$ cat src/rtl/adder_vector_recorder_if.sv
// Bundles the capture, drain and status signals of adder_vector_recorder.
//
// Parameters:
//   VEC_W   width of one packed vector {a,b,cin,s_exp,cout_exp}
//   ADDR_W  buffer pointer width; count is ADDR_W+1 bits so it can reach DEPTH
//
// Signals (direction seen from the recorder, i.e. the slave modport):
//   arm        in   start a capture session
//   stop       in   end capture early
//   cap_valid  in   cap_vec is valid this cycle
//   cap_vec    in   vector to record
//   out_valid  out  out_vec holds a buffered vector
//   out_ready  in   consumer accepts out_vec
//   out_vec    out  buffered vector, oldest first
//   out_last   out  out_vec is the final buffered vector
//   count      out  vectors captured in the current session
//   full       out  count == DEPTH
//   busy       out  recorder is not idle
//   overflow   out  sticky: a capture was lost while draining
//
// master: the side that drives stimulus and consumes the drained stream.
// slave:  the recorder itself.
interface adder_vector_recorder_if #(
  parameter int VEC_W  = 5,
  parameter int ADDR_W = 3
);
  logic              arm;
  logic              stop;
  logic              cap_valid;
  logic [VEC_W-1:0]  cap_vec;
  logic              out_valid;
  logic              out_ready;
  logic [VEC_W-1:0]  out_vec;
  logic              out_last;
  logic [ADDR_W:0]   count;
  logic              full;
  logic              busy;
  logic              overflow;

  modport master (
    output arm, stop, cap_valid, cap_vec, out_ready,
    input  out_valid, out_vec, out_last, count, full, busy, overflow
  );

  modport slave (
    input  arm, stop, cap_valid, cap_vec, out_ready,
    output out_valid, out_vec, out_last, count, full, busy, overflow
  );
endinterface

$ cat src/rtl/adder_vector_recorder.sv
// On-chip recorder for adder stimulus/response vectors {a,b,cin,s,cout}.
// Vectors are captured into a small register file during a session, then
// streamed out oldest-first over a valid/ready port. Each output word has the
// layout of one adder.tv line.
//
// Parameters:
//   VEC_W   vector width (5)
//   DEPTH   buffer entries, power of two >= 2 (8)
//   ADDR_W  pointer width, $clog2(DEPTH) (3)
//
// Ports:
//   clk  clock, all state changes on posedge
//   rst  synchronous active-high reset
//   bus  adder_vector_recorder_if.slave (capture inputs, drain stream, status)
//
// Optional feature macro: REC_DEDUP_EN
//   When defined, a capture equal to the previously written vector of the
//   same session is dropped. When undefined no compare logic exists.
module adder_vector_recorder #(
  parameter int VEC_W  = 5,
  parameter int DEPTH  = 8,
  parameter int ADDR_W = 3
) (
  input  logic                    clk,
  input  logic                    rst,
  adder_vector_recorder_if.slave  bus
);

  typedef enum logic [1:0] {IDLE, CAPT, DRAIN} state_t;

  localparam logic [ADDR_W:0] DEPTH_C = (ADDR_W+1)'(DEPTH);
  localparam logic [ADDR_W:0] ONE_C   = (ADDR_W+1)'(1);

  state_t             state;
  state_t             state_nxt;
  logic [VEC_W-1:0]   mem [DEPTH];
  logic [ADDR_W-1:0]  wr_ptr;
  logic [ADDR_W-1:0]  rd_ptr;
  logic [ADDR_W:0]    count;
  logic               overflow;
  logic               wr_en;
  logic [ADDR_W:0]    count_after_wr;
  logic               out_valid;
  logic               out_last;
  logic               xfer;

  // Write qualification. With dedup, the last written vector sits just
  // behind wr_ptr, so no separate shadow register is needed.
  always_comb begin
    wr_en = 1'b0;
    if (state == CAPT && bus.cap_valid) begin
`ifdef REC_DEDUP_EN
      wr_en = (count == '0) || (bus.cap_vec != mem[wr_ptr - ADDR_W'(1)]);
`else
      wr_en = 1'b1;
`endif
    end
  end

  // A same-cycle capture counts before stop is evaluated.
  assign count_after_wr = count + {{ADDR_W{1'b0}}, wr_en};

  always_ff @(posedge clk) begin
    if (rst) state <= IDLE;
    else     state <= state_nxt;
  end

  always_comb begin
    state_nxt = state;
    case (state)
      IDLE:    if (bus.arm) state_nxt = CAPT;
      CAPT: begin
        if (count_after_wr == DEPTH_C)
          state_nxt = DRAIN;
        else if (bus.stop)
          state_nxt = (count_after_wr != '0) ? DRAIN : IDLE;
      end
      DRAIN:   if (xfer && out_last) state_nxt = IDLE;
      default: state_nxt = IDLE;
    endcase
  end

  // count is never zero in DRAIN, so count-1 cannot wrap there.
  always_comb begin
    out_valid = (state == DRAIN);
    out_last  = out_valid && ({1'b0, rd_ptr} == (count - ONE_C));
    xfer      = out_valid && bus.out_ready;
  end

  assign bus.out_valid = out_valid;
  assign bus.out_last  = out_last;
  assign bus.out_vec   = mem[rd_ptr];
  assign bus.count     = count;
  assign bus.full      = (count == DEPTH_C);
  assign bus.busy      = (state != IDLE);
  assign bus.overflow  = overflow;

  // Pointers, count and overflow. count is left untouched after a session
  // so software can read how much was captured until the next arm.
  always_ff @(posedge clk) begin
    if (rst) begin
      wr_ptr   <= '0;
      rd_ptr   <= '0;
      count    <= '0;
      overflow <= 1'b0;
    end else begin
      case (state)
        IDLE: begin
          if (bus.arm) begin
            wr_ptr   <= '0;
            count    <= '0;
            overflow <= 1'b0;
          end
        end
        CAPT: begin
          rd_ptr <= '0;
          if (wr_en) begin
            wr_ptr <= wr_ptr + ADDR_W'(1);
            count  <= count_after_wr;
          end
        end
        DRAIN: begin
          if (bus.cap_valid) overflow <= 1'b1;
          if (xfer) rd_ptr <= rd_ptr + ADDR_W'(1);
        end
        default: ;
      endcase
    end
  end

  // Buffer storage is intentionally not reset.
  always_ff @(posedge clk) begin
    if (wr_en) mem[wr_ptr] <= bus.cap_vec;
  end

endmodule

$ cat src/flat_wrapper.sv
// flat-port wrapper written by rule: the top's interface ports become plain ports
module adder_vector_recorder_flat 
#(
  parameter int VEC_W  = 5,
  parameter int DEPTH  = 8,
  parameter int ADDR_W = 3
)
  (clk, rst, bus_arm, bus_stop, bus_cap_valid, bus_cap_vec, bus_out_ready, bus_out_valid, bus_out_vec, bus_out_last, bus_count, bus_full, bus_busy, bus_overflow);
  adder_vector_recorder_if #(.VEC_W(VEC_W), .ADDR_W(ADDR_W)) bus_i ();
  input  logic clk;
  input  logic rst;
  input wire logic [$bits(bus_i.arm)-1:0] bus_arm;
  input wire logic [$bits(bus_i.stop)-1:0] bus_stop;
  input wire logic [$bits(bus_i.cap_valid)-1:0] bus_cap_valid;
  input wire logic [$bits(bus_i.cap_vec)-1:0] bus_cap_vec;
  input wire logic [$bits(bus_i.out_ready)-1:0] bus_out_ready;
  output wire logic [$bits(bus_i.out_valid)-1:0] bus_out_valid;
  output wire logic [$bits(bus_i.out_vec)-1:0] bus_out_vec;
  output wire logic [$bits(bus_i.out_last)-1:0] bus_out_last;
  output wire logic [$bits(bus_i.count)-1:0] bus_count;
  output wire logic [$bits(bus_i.full)-1:0] bus_full;
  output wire logic [$bits(bus_i.busy)-1:0] bus_busy;
  output wire logic [$bits(bus_i.overflow)-1:0] bus_overflow;
  assign bus_i.arm = bus_arm;
  assign bus_i.stop = bus_stop;
  assign bus_i.cap_valid = bus_cap_valid;
  assign bus_i.cap_vec = bus_cap_vec;
  assign bus_i.out_ready = bus_out_ready;
  assign bus_out_valid = bus_i.out_valid;
  assign bus_out_vec = bus_i.out_vec;
  assign bus_out_last = bus_i.out_last;
  assign bus_count = bus_i.count;
  assign bus_full = bus_i.full;
  assign bus_busy = bus_i.busy;
  assign bus_overflow = bus_i.overflow;
  adder_vector_recorder #(.VEC_W(VEC_W), .DEPTH(DEPTH), .ADDR_W(ADDR_W)) u_core (.clk(clk), .rst(rst), .bus(bus_i));
endmodule
$ cat config.mk
export PLATFORM = ihp-sg13g2
export DESIGN_NAME = adder_vector_recorder_flat
export DESIGN_NICKNAME = d
export VERILOG_FILES = /design/src/rtl/adder_vector_recorder_if.sv /design/src/rtl/adder_vector_recorder.sv /design/src/flat_wrapper.sv
export SDC_FILE = /design/constraint.sdc
export NUM_CORES = 1
export LEC_CHECK = 0
export ABC_AREA = 1
export BUFFER_PORTS_ARGS = -buffer_cell sg13g2_buf_2
export CORE_ASPECT_RATIO = 0.75
export CORE_MARGIN = 20
export CORE_UTILIZATION = 40
export DETAILED_ROUTE_END_ITERATION = 10
export PLACE_DENSITY = 0.6
export SYNTH_ARGS = -nofsm -noshare
export SYNTH_HDL_FRONTEND = slang
export SYNTH_SLANG_ARGS = --single-unit
$ cat constraint.sdc
create_clock -name clk -period 1.75 [get_ports clk]
set_clock_uncertainty 0.2 [all_clocks]
set_input_delay 0.175 -clock clk [delete_from_list [all_inputs] [get_ports clk]]
set_output_delay 0.175 -clock clk [all_outputs]
set_load 0.03 [all_outputs]
==> results of run 1 <==
==> routing by layer <==
layer   wire length, µm  up-vias  GRT usage (%)
Metal5                0        -              0
Metal4              131        0              0
Metal3             4563       22          10.26
Metal2             4342     1034          11.88
Metal1                -     1312              -
==> stage by stage <==
stage / hold WS (ns) / setup WS (ns)
floorplan: 0.06788 / 0.4123
global placement: 0.07965 / 0.2850
detailed placement: 0.08208 / 0.2772
CTS: 0.009759 / 0.05559
global route: 0.01809 / 0.01189
finish: 0.01913 / 0.1359
==> worst paths after layout <==
check,startpoint,to,cells after the start,slack [ns]
setup / recovery,register,bus_out_vec[0],7,0.14
hold / removal,bus_arm,u_core.state[1],5,0.02
setup reg to reg,u_core.state[1],u_core.rd_ptr[0],8,0.22
hold reg to reg,u_core.mem[3][2],u_core.mem[3][2],2,0.10
==> final cells by class <==
type	count	area, µm²	area share (%)
Inverter	36	205.0	3.400
Tie cell	56	406.4	6.739
Clock buffer	9	130.6	2.166
Timing Repair Buffer	48	457.2	7.581
Multi-Input combinational cell	236	2088	34.63
Sequential cell	56	2743	45.49
==> power breakdown <==
group | internal (mW) | switching, mW
clock network | 0.190 | 0.265
logic | 0.0921 | 0.151
registers | 1.82 | 0.0306
total | 2.10 | 0.447
==> flip-flops by register name, summed over array words and instances, names as in the netlist, named ones only <==
register             cells
u_core.bus.count         4
u_core.bus.overflow      1
u_core.mem              40
u_core.rd_ptr            3
u_core.state             2
u_core.wr_ptr            3
==> cell usage in the layout (no fill, tap or decap), drive strengths merged <==
| cell type | n |
|---|---|
| nor2 | 29 |
| nor4 | 1 |
| and2 | 2 |
| nand2 | 76 |
| a22oi | 1 |
| nand4 | 1 |
| xor2 | 1 |
| inv | 36 |
| xnor2 | 3 |
| nor3 | 7 |
| tiehi | 56 |
| buf | 52 |
| nor2b | 2 |
| nand3 | 8 |
| and3 | 1 |
| dfrbpq | 56 |
| o21ai | 73 |
| a21oi | 26 |
| dlygate4sd3 | 5 |
| mux2 | 5 |
==> cells by family (layout without fill, tap and decap cells) <==
logic type,Yosys count,in the layout
buffers and inverters,43,93
other,1,56
XOR/XNOR,4,4
AND/OR/NAND/NOR,127,127
multiplexers,5,5
AO/OA/AOI/OAI,100,100
flip-flops,56,56
==> tightest hold or removal path, cell delays in order <==
cell     delay [ns]
buf_2          0.06
nor2_1         0.06
a21oi_1        0.04
nand3_1        0.04
a21oi_1        0.05
==> what timing repair did <==
action | CTS | global route
gates resized for setup | 0 | 4
hold buffers | 5 | 0
setup buffers | 0 | 0
hold endpoints to repair | 5 | 0
setup endpoints to repair | 0 | 6
==> metrics.cfg, run 1 <==
[clock_network]
htreeDepth=3
clkTransAtPathRegs_ns=0.05
cts_buffers=9
clkSinkCount=56
cts_tree=done
clockBufferDepth=2
root_buffer=buf_4
clkLatencyLatePin_ns=0.24

[synth]
syn-cell-area_um2=5089
netlist.area_leader.share_pct=53.90
synth_common_cells=73 x o21ai_1, 65 x nand2_1, 56 x dfrbpq_1, 34 x inv_1
synth_xor_area_share_pct=1.141
yosys_warnings=1
synth_flop_cell=dfrbpq_1
synth_most_common_cell=o21ai_1
syn_inst=336
synth-simple-area-share_pct=20.18
synth.avg_cell_area_um2=15.15
synth_largest_area_cell=dfrbpq_1
synth-compound-area-share_pct=17.86
yosys-top-cells-area=dfrbpq_1 54%, o21ai_1 13%, nand2_1 9.3%
synth_comb_area_leader=simple AND/OR/NAND/NOR gates
yosysUniqueCellTypes=24
synthMuxAreaShare_pct=1.783
synth_seq_cells=56
yosysSeqAreaShare_pct=53.90

[critical_path]
cp.arrival_ns=1.24
slowest_delay_ns=0.25
path_class=register to output port
crit_buf_inv=4
crit_path_end_kind=output port
required_ns=1.37
crit_path_top_delay_cell=dfrbpq_1
cp_max_fo=7
path_cells=inv_2 -> buf_2 -> buf_1 -> o21ai_1 -> o21ai_1 -> mux2_1 -> buf_2
crit_family=buffers and inverters
startpoint_type=register

[finish]
nFillCells=731
area_growth_pct=18.50
layout-drive-gt1-share_pct=12.47
nNetsFinal=454
finish.utilization_pct=49.06
n_antenna_cell=0
design_area_um2=6031
final_cells=441

[routing]
drc_errors=0
first_iter_violations=118
vias_per_cell=5.370
via_count=2368
antenna_left=0
wl_per_cell_um=20.49
wirelength_um=9036
dr.pass1.iters=4

[timing]
fanout_violations=0
clock.fmax_ghz=0.6195
finalCritPeriodShare_pct=92.23
slew_viol_final=0
max-slew-margin-rel_pct=88.99
finalSetupViolCount=0
hold_viol_final=0
finalCriticalPeriod_ns=1.614
fin_tns_setup_ns=0
worst_pin_slew_ns=0.2761
rsz0062_at_grt=false

[placement]
io_buffers=24
place_inst=427
gp_congestion=0.4788
place_area_um2=5810
dpl.hpwl_um=7150

[worst_hold_path]
hold_class=input port to register

[global_routing]
grt_pass1_wl_um=14430
grt_use_total_pct=5.506
grt_max_degree=9
grt_pass1_vias=2501
antenna_found_initial=0
gr-total-overflow=0

[power]
power_density_nw_per_um2=422.3
total_power_mw=2.547
leakage_nw=413.8
ir_worst_vdd_v=0.004227

[die]
fp.dieW_um=170.3
dieArea_um2=23440
start_util_pct=41.40
core_region_area_um2=12290
die_y_um=137.7
ios=25
num_rows=25
tapCellCount=0

[outcome]
outcome=complete, no violations

[job]
drv_cap=0

No activity file was read; power rests on OpenSTA's default activity.
==> inputs of run 2 (changes only) <==
- CORE_ASPECT_RATIO: 0.75 -> 0.8
==> run 2 against run 1 <==
Count of clock-buffer cells in the layout is the same. Design area shrank 0.69%. Final cell count shrank 0.68%. Utilization grew 1.3 points. Wire length grew 7.7%. Hold slack gained 0.032 ns. Register-to-register slack gained 0.04 ns. Flip-flop and latch count is the same. Combinational power grew 2%. Via count is essentially flat. Worst setup slack lost 0.035 ns. Sequential power is essentially flat.
==> metrics.cfg, run 2 (same netlist as run 1, synthesis figures left out) <==
[timing]
max-slew-margin-rel_pct=89.77
finalCritPeriodShare_pct=94.22
slew_viol_final=0
hold_viol_final=0
finalSetupViolCount=0
clock.fmax_ghz=0.6065
setup_ws_ns=0.1012
worst_pin_slew_ns=0.2564
fanout_violations=0
rsz0062_at_grt=false
fin_tns_setup_ns=0
finalCriticalPeriod_ns=1.649

[critical_path]
r2r_start=u_core.state[1]
cp_max_fo=8
crit_path_top_delay_cell=dlygate4sd3_1
r2r_setup_slack_ns=0.26
path_class=input port to register
rr_worst_depth=6
cp.arrival_ns=1.55
startpoint_type=input port
reg2reg_to=u_core.mem[6][0]
crit_path_end_kind=register
required_ns=1.65
path_cells=dlygate4sd3_1 -> buf_2 -> nand3_1 -> nor2_2 -> nand2_2 -> buf_1 -> o21ai_1
slowest_delay_ns=0.35

[die]
num_rows=25
start_util_pct=42.82
tapCellCount=0
core_region_area_um2=11880
ios=25
fp.dieW_um=166.1
die_y_um=140.9
dieArea_um2=23400

[placement]
dp_slack_ns=0.2671
gp_congestion=0.4748
io_buffers=24
place_area_um2=5772
dpl.hpwl_um=7455

[power]
power_frac_clock_pct=18.0
seqPwrFrac_pct=72.3
leakage_nw=383.2
power_frac_comb_pct=9.7
p_sw_uw=453.1
p_int_mw=2.099
power_density_nw_per_um2=426.2
swShare_pct=17.75
ir_worst_vdd_v=0.007478

[finish]
finish.utilization_pct=50.40
reg_top3=u_core.mem: 40 flops, u_core.bus.count: 4 flops
largest_register_ffs=40
design_area_um2=5989
layout_common_cells=73 x o21ai_1, 65 x nand2_1, 56 x dfrbpq_1, 56 x tiehi, 33 x inv_1
n_antenna_cell=0
final_common_cell=o21ai_1
area_growth_pct=17.68
nNetsFinal=451
top_register=u_core.mem
layout-drive-gt1-share_pct=12.10

[routing]
vias_per_cell=5.402
antenna_left=0
drc_errors=0
wirelength_um=9733
via_count=2366
wl_per_cell_um=22.22
first_iter_violations=82
dr.pass1.iters=5

[clock_network]
clockBufferDepth=2
htreeDepth=3
clkLatencyLatePin_ns=0.24
cts_tree=done
clkSinkCount=56
root_buffer=buf_4
cts_setup_buffers=0
cts_buffers=9
clkTransAtPathRegs_ns=0.06

[global_routing]
gr-total-overflow=0
grt_pass1_wl_um=15360
grt_use_total_pct=5.860
grt_pass1_vias=2474
grt_max_degree=9
antenna_found_initial=0

[job]
drv_cap=0

[worst_hold_path]
hold_depth=3
hold_class=input port to register
min_to=u_core.mem[4][4]
holdCritStartpoint=bus_cap_vec[4]

[outcome]
outcome=complete, no violations

run 2: metal layers:
layer   up-vias  global-route usage, %  wire [µm]
Metal1     1304                      -          -
Metal4        2                      0         75
Metal2     1043                  12.41       4512
Metal5        -                      0          1
Metal3       17                  11.13       5144
run 2: stage by stage:
| stage | std cells | hold slack (ns) | power (mW) |
|---|---|---|---|
| after floorplan | 391 | 0.06788 | 2.031 |
| after global placement | 424 | 0.07827 | 2.111 |
| after detailed placement | 424 | 0.08486 | 2.113 |
| after CTS | 438 | 0.05604 | 2.569 |
| after global routing | 438 | 0.06535 | 2.644 |
| final | 438 | 0.05146 | 2.553 |
run 2: how the worst max path moves through the flow:
stage | to | from | cells after the start | slack (ns)
after floorplan | u_core.state[1] | u_core.state[1] | 8 | 0.41
after global placement | u_core.mem[6][3] | bus_cap_valid | 6 | 0.29
after detailed placement | u_core.mem[6][0] | bus_cap_valid | 6 | 0.27
after CTS | bus_out_vec[0] | register | 7 | 0.04
after global routing | u_core.state[1] | bus_cap_valid | 10 | 0.05
final | u_core.mem[6][0] | bus_cap_valid | 7 | 0.10
run 2: area by class of cell:
type	count	area (µm²)
inverters	36	205.0
tie cells	56	406.4
fillers	729	5895
multi-input cells	236	2085
repair buffers	45	419.1
clock buffers	9	130.6
flip-flops and latches	56	2743
run 2: what timing repair did:
item	CTS	global route
gates resized for setup	0	3
hold endpoints to repair	6	0
endpoints found under the setup margin	0	4
hold buffers	5	0
run 2: power by group through the flow:
| stage | combinational (mW) | clock (mW) | sequential (mW) |
|---|---|---|---|
| final | 0.248 | 0.460 | 1.84 |
| after global routing | 0.279 | 0.518 | 1.85 |
| after CTS | 0.250 | 0.474 | 1.85 |
| after detailed placement | 0.242 | 0 | 1.87 |
| after global placement | 0.239 | 0 | 1.87 |
| after floorplan | 0.166 | 0 | 1.86 |
run 2: worst max-delay path: cells and delay by family:
family                 cells  cell delay [ns]
buffers and inverters      3             0.65
and+or+nand+nor            3             0.59
AOI/OAI and AO/OA          1             0.13
==> inputs of run 3 (changes only) <==
- CORE_UTILIZATION: 40 -> 55
- PLACE_DENSITY: 0.6 -> 0.78
==> run 3 against run 2 <==
Design area shrank 0.21%. Clock power is 2% lower. Count of clock-buffer cells in the layout is the same. Register-to-register slack improved by 0.05 ns. Sequential share of layout area up 0.097 points. Largest cell class unchanged. Largest power group unchanged.
==> metrics.cfg, run 3 (same netlist as run 1, synthesis figures left out) <==
[outcome]
outcome=complete, no violations

[die]
dieArea_um2=18600
start_util_pct=57.17
ios=25
tapCellCount=0
core_region_area_um2=8901
fp.dieW_um=147.6
die_y_um=126.0
num_rows=22

[clock_network]
htreeDepth=3
cts_tree=done
cts_setup_buffers=0
clkSinkCount=56
clkLatencyLatePin_ns=0.24
clkTransAtPathRegs_ns=0.05
cts_buffers=9
root_buffer=buf_4
clockBufferDepth=2

[critical_path]
required_ns=1.37
startpoint_type=register
crit_path_end_kind=output port
cp_max_fo=8
r2r_setup_slack_ns=0.31
r2r_start=u_core.state[0]
cp.arrival_ns=1.24
path_class=register to output port

[routing]
antenna_left=0
vias_per_cell=5.406
dr.pass1.iters=4
wl_per_cell_um=20.37
first_iter_violations=95
via_count=2368
wirelength_um=8922
drc_errors=0

[power]
total_power_mw=2.544
seqPwrFrac_pct=72.6
power_frac_clock_pct=17.8
p_int_mw=2.099
ir_worst_vdd_v=0.003468
power_frac_comb_pct=9.6
p_sw_uw=444.6
leakage_nw=205.6
power_density_nw_per_um2=425.6
swShare_pct=17.48

[placement]
gp_congestion=0.4693
dpl.hpwl_um=7008
place_inst=425
io_buffers=24
place_area_um2=5779

[timing]
clock.fmax_ghz=0.6197
hold_viol_final=0
finalSetupViolCount=0
rsz0062_at_grt=false
fanout_violations=0
worst_pin_slew_ns=0.2495
max-slew-margin-rel_pct=90.05
finalCritPeriodShare_pct=92.22
slew_viol_final=0
fin_tns_setup_ns=0
finalCriticalPeriod_ns=1.614

[global_routing]
grt_use_total_pct=7.019
grt_pass1_vias=2464
gr-total-overflow=0
antenna_found_initial=0
grt_pass1_wl_um=14700
grt_max_degree=9

[finish]
top_register=u_core.mem
reg_top3=u_core.mem: 40 flops, u_core.bus.count: 4 flops
nFillCells=466
final_cells=438
area_growth_pct=17.43
final_common_cell=o21ai_1
largest_register_ffs=40
design_area_um2=5977
layout_common_cells=73 x o21ai_1, 65 x nand2_1, 56 x dfrbpq_1, 56 x tiehi, 34 x inv_1
nNetsFinal=451
n_antenna_cell=0
finish.utilization_pct=67.14
layout-drive-gt1-share_pct=11.64

[worst_hold_path]
hold_class=input port to register
holdCritStartpoint=bus_arm

[job]
drv_cap=0

## run 3: power by group through the flow
stage          Clock (mW)  Sequential (mW)  Combinational, mW
2_1_floorplan           0             1.86              0.166
3_3_place_gp            0             1.87              0.233
6_report            0.453             1.85              0.243
3_5_place_dp            0             1.87              0.238
5_1_grt             0.496             1.85              0.275
4_1_cts             0.459             1.85              0.244
## run 3: per-stage QoR
step | worst slack, ns | hold WS (ns)
2_1_floorplan | 0.4123 | 0.06788
6_report | 0.1362 | 0.01079
4_1_cts | 0.1127 | 0.004191
3_3_place_gp | 0.3279 | 0.07759
5_1_grt | 0.01812 | 0.02005
3_5_place_dp | 0.3242 | 0.08176
## run 3: repair_timing
item,in CTS,in global routing
gates resized for setup,0,1
hold buffers,4,0
hold endpoints to repair,5,0
endpoints found under the setup margin,0,1
## run 3: final timing paths
kind                                    endpoint  depth (start not counted)
worst max-delay path              bus_out_vec[1]                          7
worst min-delay path             u_core.state[1]                          5
worst min register to register  u_core.mem[1][1]                          2
worst max register to register   u_core.state[1]                         10
## run 3: metal layers
layer	up-vias	global-route usage, %	wire length (µm)
Metal3	40	12.37	4379
Metal4	0	0.02523	181
Metal2	1030	16.09	4361
Metal1	1298	-	-
Metal5	-	0	0
## run 3: final cells by class
cell class              instances  area [µm²]  area share (%)
clock buffers                   9       130.6           2.186
tie cells                      56       406.4           6.800
inverters                      36       203.2           3.400
multi-input cells             236        2085           34.88
flip-flops and latches         56        2743           45.90
repair buffers                 45       408.2           6.831
## run 3: worst max-delay path, cell delays in order (launching register included)
cell,delay [ns]
dfrbpq_1,0.21
inv_1,0.11
buf_1,0.18
a21oi_1,0.12
o21ai_1,0.07
o21ai_1,0.07
mux2_1,0.12
buf_2,0.11
